**src/rtl/spis_avb_cmd_arb.sv**
```systemverilog
`default_nettype none
// ============================================================================
// Module   : spis_avb_cmd_arb
// Purpose  : Round-robin arbiter that funnels several AVB command sources
//            onto the single AVMM burst bridge command interface. It keeps one
//            burst in flight at a time, runs the bridge's rising-edge-start /
//            level-held / done-pulse handshake, and refuses commands the
//            bridge would execute incorrectly (sel == 3 or brstlen == 0).
// Revision : 1.0  initial release
// ----------------------------------------------------------------------------
// Ports
//   s_avmm_clk, s_avmm_rst    clock, synchronous active-high reset
//   req_vld/sel/offset/brstlen/rdnwr   per-requester command (packed, i-th slice)
//   req_gnt                   one-hot, high while owner's burst is on the bridge
//   req_done / req_err        one-cycle completion / error pulses to the owner
//   avmm_sel/offset/brstlen/rdnwr/transvld   command to the bridge
//   avmmtransvld_up           bridge done pulse
//   arb_busy, arb_owner, arb_hang   status
// Configuration
//   AVB_ARB_TIMEOUT_EN  when defined, a BUSY watchdog of TIMEOUT cycles drives
//                       the arbiter into a terminal HANG state.
// ============================================================================
module spis_avb_cmd_arb #(
    parameter int NREQ    = 2,
    parameter int TIMEOUT = 4096
) (
    input  logic                 s_avmm_clk,
    input  logic                 s_avmm_rst,
    input  logic [NREQ-1:0]      req_vld,
    input  logic [2*NREQ-1:0]    req_sel,
    input  logic [17*NREQ-1:0]   req_offset,
    input  logic [8*NREQ-1:0]    req_brstlen,
    input  logic [NREQ-1:0]      req_rdnwr,
    output logic [NREQ-1:0]      req_gnt,
    output logic [NREQ-1:0]      req_done,
    output logic [NREQ-1:0]      req_err,
    output logic [1:0]           avmm_sel,
    output logic [16:0]          avmm_offset,
    output logic [7:0]           avmm_brstlen,
    output logic                 avmm_rdnwr,
    output logic                 avmm_transvld,
    input  logic                 avmmtransvld_up,
    output logic                 arb_busy,
    output logic [2:0]           arb_owner,
    output logic                 arb_hang
);

    localparam int IW = (NREQ > 1) ? $clog2(NREQ) : 1;

    typedef enum logic [2:0] {
        ST_IDLE   = 3'd0,
        ST_BUSY   = 3'd1,
        ST_GAP    = 3'd2,
        ST_REJECT = 3'd3,
        ST_HANG   = 3'd4
    } state_t;

    state_t          r_state;
    logic [2:0]      r_ptr;

    logic [2:0]      w_winner;
    logic            w_found;
    logic [3:0]      w_idx;
    logic [1:0]      w_sel;
    logic [16:0]     w_off;
    logic [7:0]      w_len;
    logic            w_rd;
    logic            w_legal;
    logic [NREQ-1:0] w_win_oh;
    logic [NREQ-1:0] w_own_oh;

    // Round-robin search starting one past the last winner, wrapping at NREQ.
    // ptr < NREQ and k <= NREQ, so a single conditional subtract is a modulo.
    always_comb begin
        w_winner = '0;
        w_found  = 1'b0;
        w_idx    = '0;
        for (int k = 1; k <= NREQ; k++) begin
            w_idx = {1'b0, r_ptr} + 4'(k);
            if (w_idx >= 4'(NREQ)) begin
                w_idx = w_idx - 4'(NREQ);
            end
            if (!w_found && req_vld[w_idx[IW-1:0]]) begin
                w_found  = 1'b1;
                w_winner = w_idx[2:0];
            end
        end
    end

    // Winner's command fields, sampled only in the arbitration cycle.
    always_comb begin
        w_sel = '0;
        w_off = '0;
        w_len = '0;
        w_rd  = 1'b0;
        for (int i = 0; i < NREQ; i++) begin
            if (w_winner == 3'(i)) begin
                w_sel = req_sel[2*i +: 2];
                w_off = req_offset[17*i +: 17];
                w_len = req_brstlen[8*i +: 8];
                w_rd  = req_rdnwr[i];
            end
        end
    end

    // sel 3 hangs bridge reads; brstlen 0 is mis-sized by the bridge.
    assign w_legal  = (w_sel != 2'd3) && (w_len != 8'd0);
    assign w_win_oh = {{(NREQ-1){1'b0}}, 1'b1} << w_winner;
    assign w_own_oh = {{(NREQ-1){1'b0}}, 1'b1} << arb_owner;

`ifdef AVB_ARB_TIMEOUT_EN
    logic [15:0] r_tcnt;
`else
    logic        w_unused_timeout;
    assign w_unused_timeout = (TIMEOUT != 0);
    assign arb_hang         = 1'b0;
`endif

    always_ff @(posedge s_avmm_clk) begin
        if (s_avmm_rst) begin
            r_state       <= ST_IDLE;
            r_ptr         <= 3'(NREQ-1);
            arb_owner     <= 3'(NREQ-1);
            req_gnt       <= '0;
            req_done      <= '0;
            req_err       <= '0;
            avmm_sel      <= '0;
            avmm_offset   <= '0;
            avmm_brstlen  <= '0;
            avmm_rdnwr    <= 1'b0;
            avmm_transvld <= 1'b0;
            arb_busy      <= 1'b0;
`ifdef AVB_ARB_TIMEOUT_EN
            r_tcnt        <= '0;
            arb_hang      <= 1'b0;
`endif
        end else begin
            req_done <= '0;
            req_err  <= '0;
            case (r_state)
                ST_IDLE: begin
                    if (|req_vld) begin
                        r_ptr     <= w_winner;
                        arb_owner <= w_winner;
                        if (w_legal) begin
                            avmm_sel      <= w_sel;
                            avmm_offset   <= w_off;
                            avmm_brstlen  <= w_len;
                            avmm_rdnwr    <= w_rd;
                            avmm_transvld <= 1'b1;
                            req_gnt       <= w_win_oh;
                            arb_busy      <= 1'b1;
`ifdef AVB_ARB_TIMEOUT_EN
                            r_tcnt        <= '0;
`endif
                            r_state       <= ST_BUSY;
                        end else begin
                            req_done <= w_win_oh;
                            req_err  <= w_win_oh;
                            r_state  <= ST_REJECT;
                        end
                    end
                end
                ST_BUSY: begin
                    // A done pulse wins over a simultaneous watchdog expiry.
                    if (avmmtransvld_up) begin
                        avmm_transvld <= 1'b0;
                        req_gnt       <= '0;
                        req_done      <= w_own_oh;
                        arb_busy      <= 1'b0;
                        r_state       <= ST_GAP;
                    end
`ifdef AVB_ARB_TIMEOUT_EN
                    else if (r_tcnt == 16'(TIMEOUT-1)) begin
                        avmm_transvld <= 1'b0;
                        req_gnt       <= '0;
                        req_done      <= w_own_oh;
                        req_err       <= w_own_oh;
                        arb_busy      <= 1'b0;
                        arb_hang      <= 1'b1;
                        r_state       <= ST_HANG;
                    end else begin
                        r_tcnt <= r_tcnt + 16'd1;
                    end
`endif
                end
                // GAP guarantees one low cycle of transvld for the bridge's
                // edge detector before any following command.
                ST_GAP:    r_state <= ST_IDLE;
                ST_REJECT: r_state <= ST_IDLE;
                ST_HANG:   r_state <= ST_HANG;
                default:   r_state <= ST_IDLE;
            endcase
        end
    end

endmodule
`default_nettype wire

```
**config.mk**
```make
export PLATFORM = ihp-sg13g2
export DESIGN_NAME = spis_avb_cmd_arb
export DESIGN_NICKNAME = d
export VERILOG_FILES = /design/src/rtl/spis_avb_cmd_arb.sv
export SDC_FILE = /design/constraint.sdc
export NUM_CORES = 1
export LEC_CHECK = 0
export ABC_AREA = 1
export BUFFER_PORTS_ARGS = -buffer_cell sg13g2_buf_1
export CORE_MARGIN = 22
export CORE_UTILIZATION = 45
export DETAILED_ROUTE_END_ITERATION = 16
export PLACE_DENSITY_LB_ADDON = 0.05
export SYNTH_ARGS = -nofsm -noshare
export SYNTH_HDL_FRONTEND = slang
export SYNTH_SLANG_ARGS = --single-unit
```
**constraint.sdc**
```tcl
create_clock -name s_avmm_clk -period 3.3 [get_ports s_avmm_clk]
set_clock_uncertainty 0.05 [all_clocks]
set_input_delay 0.33 -clock s_avmm_clk [delete_from_list [all_inputs] [get_ports s_avmm_clk]]
set_output_delay 0.33 -clock s_avmm_clk [all_outputs]
set_load 0.01 [all_outputs]
```
==> run summary, run 1 <==
Final instance area -> 0.00516 sq mm
Category of cells accounting for the largest share of critical-path delay -> buffers and inverters
Area fraction in compound gates after synthesis -> 0.161
Placer Congestion -> 0.552
Worst slew margin relative to its limit -> 0.853
Slew at the pin closest to its max-slew limit -> 0.369 ns
Area of the placeable core -> 0.00858 sq mm
Total routing usage reported by global routing -> 0.0672
Top fanout value on the critical path -> 8
Worst-skew pair later-pin latency -> 0.23 ns
Worst path max stage delay -> 0.27 ns
Die Area -> 0.0193 sq mm
Clock slew seen by the registers of the worst setup and hold paths -> 0.05 ns
Row count -> 24
CTS tree -> done
Hold bufs inserted after CTS -> 0
Power per standard cell area -> 288 mW/mm^2
Launch point of the critical path -> r_ptr[0]
Count of yosys warnings during synthesis -> 1
Critical Path Stages -> 17
Power after layout -> 1.49 mW
Final Cycle Share -> 0.698
Total buffers and inverters traversed by the critical path -> 6
CP max stage cell -> sg13g2_buf_1
Largest net degree at the start of global routing -> 9
Synthesized instance count -> 268
Worst IR Drop VDD -> 0.00199 V
Initial Util -> 0.473
Capturing point of the worst reg2reg path -> avmm_offset[12]
Setup repair bufs after CTS -> 0
Final-layout setup total negative slack -> 0 ns
Initial drt markers -> 86
Final hold violation count -> 0
Maximum buffer depth of the clock tree -> 2
Tapcell Cnt -> 0
Cells resized by post-CTS repair -> 0
Xor/xnor share of the synthesized area -> 0
Fmax -> 434 MHz
Classification of the worst setup path -> flop to flop
Arrival time at the worst endpoint -> 2.36 ns
Total area of sequential cells -> 0.00201 sq mm
Post-DR vias/cell -> 4.79
Leading cell types in the layout, fill and taps excluded -> 118 x sg13g2_buf_1, 53 x sg13g2_nor2_1, 41 x sg13g2_dfrbpq_1, 41 x sg13g2_tiehi, 27 x sg13g2_a21oi_1
RSZ-0062 raised after global routing -> false
Via count -> 2031
Number of diodes -> 0
Root Driver -> sg13g2_buf_4
Unique cell type count in the Yosys netlist -> 23
Dpl hpwl -> 7.78 mm
Average size of a mapped cell -> 15.1 sq um
Average routed wire per standard cell -> 21.8 um
Setup violations, final -> 0
Remaining antenna violation count -> 0
X dimension of the die -> 139 um
Minimum clock period -> 2.30 ns
Start of the worst register-to-register path -> r_ptr[0]
Commonest non-fill, non-tap cell in the layout -> sg13g2_buf_1
Seq/Total Area, Yosys -> 0.495
Multiplexer fraction of the synthesized cell area -> 0
Overflow left after global routing -> 0
Vias in the first global route -> 2192
Vert. Die Dim -> 139 um
Count of maximum capacitance violations -> 0
Multi-input gate area -> 0.00173 sq mm
Required @ worst endpoint -> 3.36 ns
Depth of the CTS H-tree -> 3
Fill cell total of the finished layout -> 510
Fraction of the core area covered by cells at the end of the flow -> 0.602
Reg-to-reg setup timing slack -> 1.0 ns
Number of clock sinks -> 41
Synthesized-area fraction occupied by and/or/nand/nor cells -> 0.267
Start point of the worst hold path -> r_state[1]
Total number of nets in the final design -> 480
TritonCTS buffer count -> 9
Count of TritonRoute iterations in the first routing pass -> 4
Area of the mapped netlist -> 0.00406 sq mm
Count of state elements after synthesis -> 41
Class of the tightest hold or removal check -> flop to flop
Initial antenna violation count -> 0
Outcome -> completed
Post-detailed-placement cell area -> 0.00500 sq mm
Relative area change from synthesis to final layout -> 27.3%
Wire length reported by the detailed router -> 9.24 mm
Max-fanout violation count -> 0
Number of placed I/O pins -> 101
Cell breakdown of the critical path -> inv_2 -> o21ai_1 -> nand2_1 -> nand2_2 -> nand3_1 -> inv_1 -> buf_1 -> a22oi_1 -> or2_1 -> nand2_2 -> inv_2 -> nand2_2 -> buf_1 -> buf_1 -> nor2_2 -> a21oi_2 -> nor2_2
Total leakage power -> 227 nW
DRC violations left -> 0
First-pass GRT wire length -> 14.2 mm
Fraction of layout cells with a size suffix above 1 -> 0.106
Destination of the critical timing path -> avmm_offset[12]
CP Capture Type -> flop
Largest family of logic cells by synthesized area -> simple AND/OR/NAND/NOR gates
Crit start category -> flop
IO buf count -> 99
Depth of the worst register-to-register path -> 17
Final Max Tran Viols -> 0
==> kinds of logic after synthesis <==
kind of cell	Yosys count
compound gates	62
buf+inv	34
flops	41
other cells	2
simple gates	129
==> power by group <==
group,switching [mW],internal [mW]
combinational,0.285,0.146
sequential,0.0349,0.796
clock,0.120,0.107
==> state kept, by name, indices dropped and copies added, names as in the netlist <==
register,flops
arb_busy,1
avmm_brstlen,8
avmm_offset,17
avmm_rdnwr,1
avmm_sel,2
r_ptr,3
r_state,3
req_done,2
req_err,2
req_gnt,2
==> worst min-delay path by stage <==
stage	endpoint	cells past startpoint
finish	r_state[2]	1
global route	r_state[2]	1
CTS	r_state[2]	1
detailed placement	r_state[2]	1
global placement	r_state[2]	1
floorplan	r_state[2]	1
==> metal layers <==
| metal | routed length [um] | up-vias | track usage |
|---|---|---|---|
| Metal3 | 4210 | 12 | 0.108 |
| Metal2 | 4950 | 845 | 0.168 |
| Metal5 | 0 | - | 0 |
| Metal4 | 81 | 0 | 0 |
| Metal1 | - | 1174 | - |
==> synth_stat cells (all sizes together) <==
library cell / n / area share
a21oi: 37 / 0.096
a22oi: 20 / 0.053
buf: 18 / 0.051
dfrbpq: 41 / 0.50
inv: 16 / 0.022
nand2: 24 / 0.046
nand2b: 1 / 0.0022
nand3: 9 / 0.020
nand4: 1 / 0.0027
nor2: 74 / 0.15
nor2b: 16 / 0.036
nor3: 3 / 0.0067
o21ai: 5 / 0.011
or2: 1 / 0.0022
tiehi: 1 / 0.0018
tielo: 1 / 0.0018
==> layout make-up <==
cell class,count,share of cell area
Sequential cell,41,0.389
Tie cell,42,0.0590
Timing Repair Buffer,118,0.166
Clock inverter,7,0.00738
Inverter,16,0.0176
Clock buffer,9,0.0253
Multi-Input combinational cell,191,0.336
==> per-stage QoR <==
stage / worst slack [ns] / hold WS, ns / instances
detailed placement: 0.877 / 0.191 / 408
global placement: 0.991 / 0.188 / 408
floorplan: 1.74 / 0.185 / 308
CTS: 0.978 / 0.204 / 424
finish: 0.998 / 0.202 / 424
global route: 0.781 / 0.224 / 424
Note: power is estimated with default switching activity, not from simulation.
==> inputs of run 2 (changes only) <==
==> constraint.sdc (replaced) <==
create_clock -name s_avmm_clk -period 1.9 [get_ports s_avmm_clk]
set_clock_uncertainty 0.05 [all_clocks]
set_input_delay 0.19 -clock s_avmm_clk [delete_from_list [all_inputs] [get_ports s_avmm_clk]]
set_output_delay 0.19 -clock s_avmm_clk [all_outputs]
set_load 0.01 [all_outputs]
==> run summary, run 2 (synthesis gave the netlist of run 1 again) <==
Most crowded layer after global routing -> Metal2
Via count -> 2058
Total number of nets in the final design -> 486
Area of the placeable core -> 0.00858 sq mm
CTS tree -> done
Post-detailed-placement cell area -> 0.00504 sq mm
CP max stage cell -> sg13g2_dfrbpq_2
Average routed wire per standard cell -> 21.2 um
Leading cell types in the layout, fill and taps excluded -> 113 x sg13g2_buf_1, 52 x sg13g2_nor2_1, 41 x sg13g2_tiehi
Count of maximum capacitance violations -> 0
Final hold violation count -> 0
Fraction of the core area covered by cells at the end of the flow -> 0.618
Post-DR vias/cell -> 4.79
Flip-flop count of the largest register, all copies and words added -> 17
Top fanout value on the critical path -> 8
Classification of the worst setup path -> flop to flop
Metal3 Use GR -> 0.104
Total routing usage reported by global routing -> 0.0664
DRC violations left -> 0
CP Capture Type -> flop
Portion of total power attributed to sequential cells -> 0.538
Crit start category -> flop
Hold bufs inserted after CTS -> 0
TritonCTS buffer count -> 9
Final instance area -> 0.00531 sq mm
Final-layout setup total negative slack -> 0 ns
Minimum clock period -> 1.77 ns
Required @ worst endpoint -> 1.96 ns
Tapcell Cnt -> 0
Count of placed standard cells in the final layout, fillers left out -> 430
Root Driver -> sg13g2_buf_4
RSZ-0062 raised after global routing -> true
Most flops, register -> avmm_offset
Part of the power in the clock network -> 0.144
Registers with the most flip-flops -> avmm_offset: 17 flops, avmm_brstlen: 8 flops
Relative area change from synthesis to final layout -> 30.8%
Worst path max stage delay -> 0.23 ns
Count of TritonRoute iterations in the first routing pass -> 4
Worst IR Drop VDD -> 0.00584 V
Total leakage power -> 222 nW
Overflow left after global routing -> 0
Worst slew margin relative to its limit -> 0.863
Total net switching power -> 774 uW
Clock slew seen by the registers of the worst setup and hold paths -> 0.05 ns
Fraction of power consumed by combinational cells -> 0.318
Die Area -> 0.0193 sq mm
Arrival time at the worst endpoint -> 1.82 ns
Largest net degree at the start of global routing -> 9
Power per standard cell area -> 506 mW/mm^2
Initial Util -> 0.473
Number of clock sinks -> 41
Fraction of layout cells with a size suffix above 1 -> 0.140
Slew at the pin closest to its max-slew limit -> 0.344 ns
Final Max Tran Viols -> 0
X dimension of the die -> 139 um
Commonest non-fill, non-tap cell in the layout -> sg13g2_buf_1
Worst-skew pair later-pin latency -> 0.23 ns
Row count -> 24
Vias in the first global route -> 2166
Number of placed I/O pins -> 101
Maximum buffer depth of the clock tree -> 2
Cell-internal power -> 1.91 mW
Number of placed instances with taps included -> 411
Top cell by count, worst path -> sg13g2_nor2_1
Vert. Die Dim -> 139 um
Initial antenna violation count -> 0
Dpl hpwl -> 7.70 mm
Max-fanout violation count -> 0
Wire length reported by the detailed router -> 9.13 mm
Depth of the CTS H-tree -> 3
Number of diodes -> 0
Remaining antenna violation count -> 0
First-pass GRT wire length -> 13.9 mm
Cell breakdown of the critical path -> inv_2 -> o21ai_1 -> nand2_1 -> nand2_2 -> nand3_1 -> buf_4 -> nor2b_1 -> nor2_1 -> nand2_1 -> nor2_1 -> nand2_1 -> nand2_2 -> inv_2 -> nand2_2 -> buf_8 -> buf_2 -> nor2_1 -> a21oi_1 -> nor2_1
Final Cycle Share -> 0.929
IO buf count -> 99
GR Metal4 Demand/Resource -> 0.00193
Global-route track usage on Metal2 -> 0.168
Initial drt markers -> 69
Outcome -> completed
Placer Congestion -> 0.544
Class of the tightest hold or removal check -> primary input to flop
Switching share of total power -> 0.288
Setup violations, final -> 0
Fmax -> 566 MHz
==> run 2: timing repair <==
action                                  CTS  global route
setup buffers                             0             3
endpoints found under the hold margin     0             0
resized for setup                         0            17
endpoints found under the setup margin    0            29
==> run 2: final cells by class <==
cell class,instances,area (sq um)
clock inverter,7,38.1
sequential,41,2010
multi-input combinational,191,1740
fill,495,3270
inverter,16,90.7
clock buffer,9,131
timing repair buffer,124,987
tie,42,305
==> run 2: worst paths after layout <==
path | startpoint | to | slack, ns | depth (start not counted)
hold reg to reg | r_state[1] | r_state[2] | 0.22 | 1
setup reg to reg | r_ptr[0] | avmm_brstlen[1] | 0.13 | 19
hold / removal | avmmtransvld_up | r_state[0] | 0.15 | 4
setup / recovery | r_ptr[0] | avmm_brstlen[1] | 0.13 | 19
==> run 2: power by group through the flow <==
stage	sequential [mW]	combinational, mW	clock (mW)
detailed placement	1.46	0.796	0
finish	1.44	0.854	0.388
global placement	1.46	0.790	0
floorplan	1.48	0.566	0
CTS	1.44	0.799	0.403
global route	1.46	0.959	0.432
==> run 2: worst max-delay path, delay by kind of cell (launching register included) <==
| family | cells | cell delay, ns |
|---|---|---|
| simple gates | 12 | 0.77 |
| flops | 1 | 0.23 |
| compound gates | 2 | 0.14 |
| buf+inv | 5 | 0.46 |
==> run 2: per-layer routing <==
| metal | vias to the layer above | part of all wire | wire length (um) |
|---|---|---|---|
| Metal3 | 34 | 0.44 | 3990 |
| Metal1 | 1186 | - | - |
| Metal4 | 2 | 0.027 | 242 |
| Metal2 | 836 | 0.54 | 4890 |
| Metal5 | - | 0.0011 | 10 |
==> run 2: per-stage QoR <==
step | worst slack (ns) | hold WS, ns | total power [mW]
after floorplan | 0.370 | 0.185 | 2.05
after global placement | 0.0798 | 0.197 | 2.25
after detailed placement | 0.0293 | 0.199 | 2.26
after CTS | 0.00587 | 0.135 | 2.65
after global routing | -0.0110 | 0.146 | 2.85
final | 0.135 | 0.149 | 2.69
==> inputs of run 3 (changes only) <==
--- a/config.mk
+++ b/config.mk
@@ -6,10 +6,10 @@
 export NUM_CORES = 1
 export LEC_CHECK = 0
 export ABC_AREA = 1
-export BUFFER_PORTS_ARGS = -buffer_cell sg13g2_buf_1
 export CORE_MARGIN = 22
 export CORE_UTILIZATION = 45
 export DETAILED_ROUTE_END_ITERATION = 16
+export DONT_BUFFER_PORTS = 1
 export PLACE_DENSITY_LB_ADDON = 0.05
 export SYNTH_ARGS = -nofsm -noshare
 export SYNTH_HDL_FRONTEND = slang
==> run summary, run 3 (synthesis gave the netlist of run 1 again) <==
Total area of sequential cells -> 0.00201 sq mm
Top fanout value on the critical path -> 8
Arrival time at the worst endpoint -> 1.82 ns
Average routed wire per standard cell -> 26.4 um
Maximum buffer depth of the clock tree -> 2
Wire length reported by the detailed router -> 8.94 mm
Row count -> 24
Registers with the most flip-flops -> avmm_offset: 17 flops, avmm_brstlen: 8 flops
Required @ worst endpoint -> 1.96 ns
Number of placed I/O pins -> 101
Flip-flop count of the largest register, all copies and words added -> 17
Root Driver -> sg13g2_buf_4
Initial drt markers -> 106
Fmax -> 568 MHz
Number of cells traversed by the worst hold path -> 2
IO buf count -> 0
Outcome -> completed
Relative area change from synthesis to final layout -> 16.1%
Leading cell types in the layout, fill and taps excluded -> 45 x sg13g2_nor2_1, 41 x sg13g2_tiehi, 39 x sg13g2_dfrbpq_1
Number of diodes -> 0
Dpl hpwl -> 7.06 mm
Crit start category -> flop
Total number of nets in the final design -> 394
Minimum clock period -> 1.76 ns
Multi-input gate area -> 0.00179 sq mm
Remaining antenna violation count -> 0
Final instance area -> 0.00471 sq mm
Depth of the CTS H-tree -> 3
Count of TritonRoute iterations in the first routing pass -> 4
Fraction of layout cells with a size suffix above 1 -> 0.216
Worst-skew pair later-pin latency -> 0.23 ns
Most flops, register -> avmm_offset
Reg-to-reg setup timing slack -> 0.14 ns
Fill cell total of the finished layout -> 514
Initial antenna violation count -> 0
Largest net degree at the start of global routing -> 38
DRC violations left -> 0
Area of the placeable core -> 0.00858 sq mm
Max-fanout violation count -> 0
Depth of the worst register-to-register path -> 19
RSZ-0062 raised after global routing -> true
Final Cycle Share -> 0.927
Commonest non-fill, non-tap cell in the layout -> sg13g2_nor2_1
Vert. Die Dim -> 139 um
Total net switching power -> 763 uW
TritonCTS buffer count -> 9
Cell-internal power -> 1.88 mW
Portion of total power attributed to sequential cells -> 0.566
Clock slew seen by the registers of the worst setup and hold paths -> 0.05 ns
Post-detailed-placement cell area -> 0.00431 sq mm
Number of clock sinks -> 41
Total routing usage reported by global routing -> 0.0637
Worst IR Drop VDD -> 0.00460 V
First-pass GRT wire length -> 13.0 mm
Switching share of total power -> 0.288
Total leakage power -> 258 nW
Via count -> 1783
Vias in the first global route -> 1820
Count of maximum capacitance violations -> 0
Die Area -> 0.0193 sq mm
Slew at the pin closest to its max-slew limit -> 0.314 ns
Classification of the worst setup path -> flop to flop
Setup violations, final -> 0
Tapcell Cnt -> 0
Placer Congestion -> 0.544
Power per standard cell area -> 562 mW/mm^2
Final Max Tran Viols -> 0
Worst slew margin relative to its limit -> 0.875
Initial Util -> 0.473
Class of the tightest hold or removal check -> primary input to flop
Fraction of power consumed by combinational cells -> 0.287
Overflow left after global routing -> 0
CP Capture Type -> flop
Final-layout setup total negative slack -> 0 ns
X dimension of the die -> 139 um
CTS tree -> done
Part of the power in the clock network -> 0.147
Post-DR vias/cell -> 5.28
Final hold violation count -> 0
==> run 3: changes by cell type in the layout (fill, tap and decap cells not counted), sizes merged <==
cell and change:
dlygate4sd3 +1, buf -93
==> run 3: metrics by stage <==
stage          cells  utilization  power [mW]  setup WS [ns]  hold WS [ns]
2_1_floorplan    308            -        2.05          0.370         0.185
6_report         338        0.549        2.65          0.138        0.0385
4_1_cts          328        0.524        2.57         0.0175        0.0322
3_3_place_gp     311        0.503        2.16         0.0518         0.189
3_5_place_dp     311        0.503        2.16        0.00970         0.190
5_1_grt          338        0.549        2.81        -0.0436        0.0115
==> run 3: area by class of cell <==
type | instances | area share
sequential | 41 | 0.427
multi-input combinational | 191 | 0.380
timing repair buffer | 32 | 0.0732
tie | 42 | 0.0647
clock buffer | 9 | 0.0277
inverter | 16 | 0.0193
clock inverter | 7 | 0.00809
==> run 3: repair_timing <==
item / in CTS / in global routing
pin swaps: 0 / 5
resized for setup: 1 / 33
endpoints found under the hold margin: 37 / 0
setup buffers: 0 / 5
setup endpoints to repair: 7 / 29
hold buffers: 1 / 0
==> run 3: power groups by stage <==
| stage | Combinational [mW] | Sequential (mW) | Clock, mW |
|---|---|---|---|
| finish | 0.759 | 1.50 | 0.389 |
| global route | 0.851 | 1.52 | 0.444 |
| CTS | 0.656 | 1.51 | 0.408 |
| global placement | 0.638 | 1.52 | 0 |
| floorplan | 0.566 | 1.48 | 0 |
| detailed placement | 0.642 | 1.52 | 0 |
==> run 3: critical path, cell delays in order, from the launching register on <==
cell	delay, ns
sg13g2_dfrbpq_2	0.23
sg13g2_inv_2	0.05
sg13g2_o21ai_1	0.09
sg13g2_nand2_1	0.09
sg13g2_nand2_2	0.05
sg13g2_nand3_1	0.14
sg13g2_buf_8	0.14
sg13g2_nor2b_1	0.06
sg13g2_nor2_1	0.06
sg13g2_nand2_1	0.04
sg13g2_nor2_1	0.04
sg13g2_nand2_1	0.04
sg13g2_nand2_2	0.06
sg13g2_inv_2	0.04
sg13g2_nand2_2	0.08
sg13g2_buf_8	0.13
sg13g2_buf_2	0.10
sg13g2_nor2_1	0.06
sg13g2_a21oi_1	0.04
sg13g2_nor2_1	0.05
==> run 3: worst paths after layout <==
check	startpoint	end
worst max-delay path	r_ptr[0]	avmm_offset[0]
worst min-delay path	s_avmm_rst	r_ptr[0]
worst max register to register	r_ptr[0]	avmm_offset[0]
worst min register to register	r_state[1]	r_state[2]
==> run 3: layer usage <==
metal,wire (um),up-vias,track usage
Metal3,4010,20,0.0996
Metal2,4770,755,0.163
Metal4,149,0,0
Metal5,0,-,0
Metal1,-,1008,-
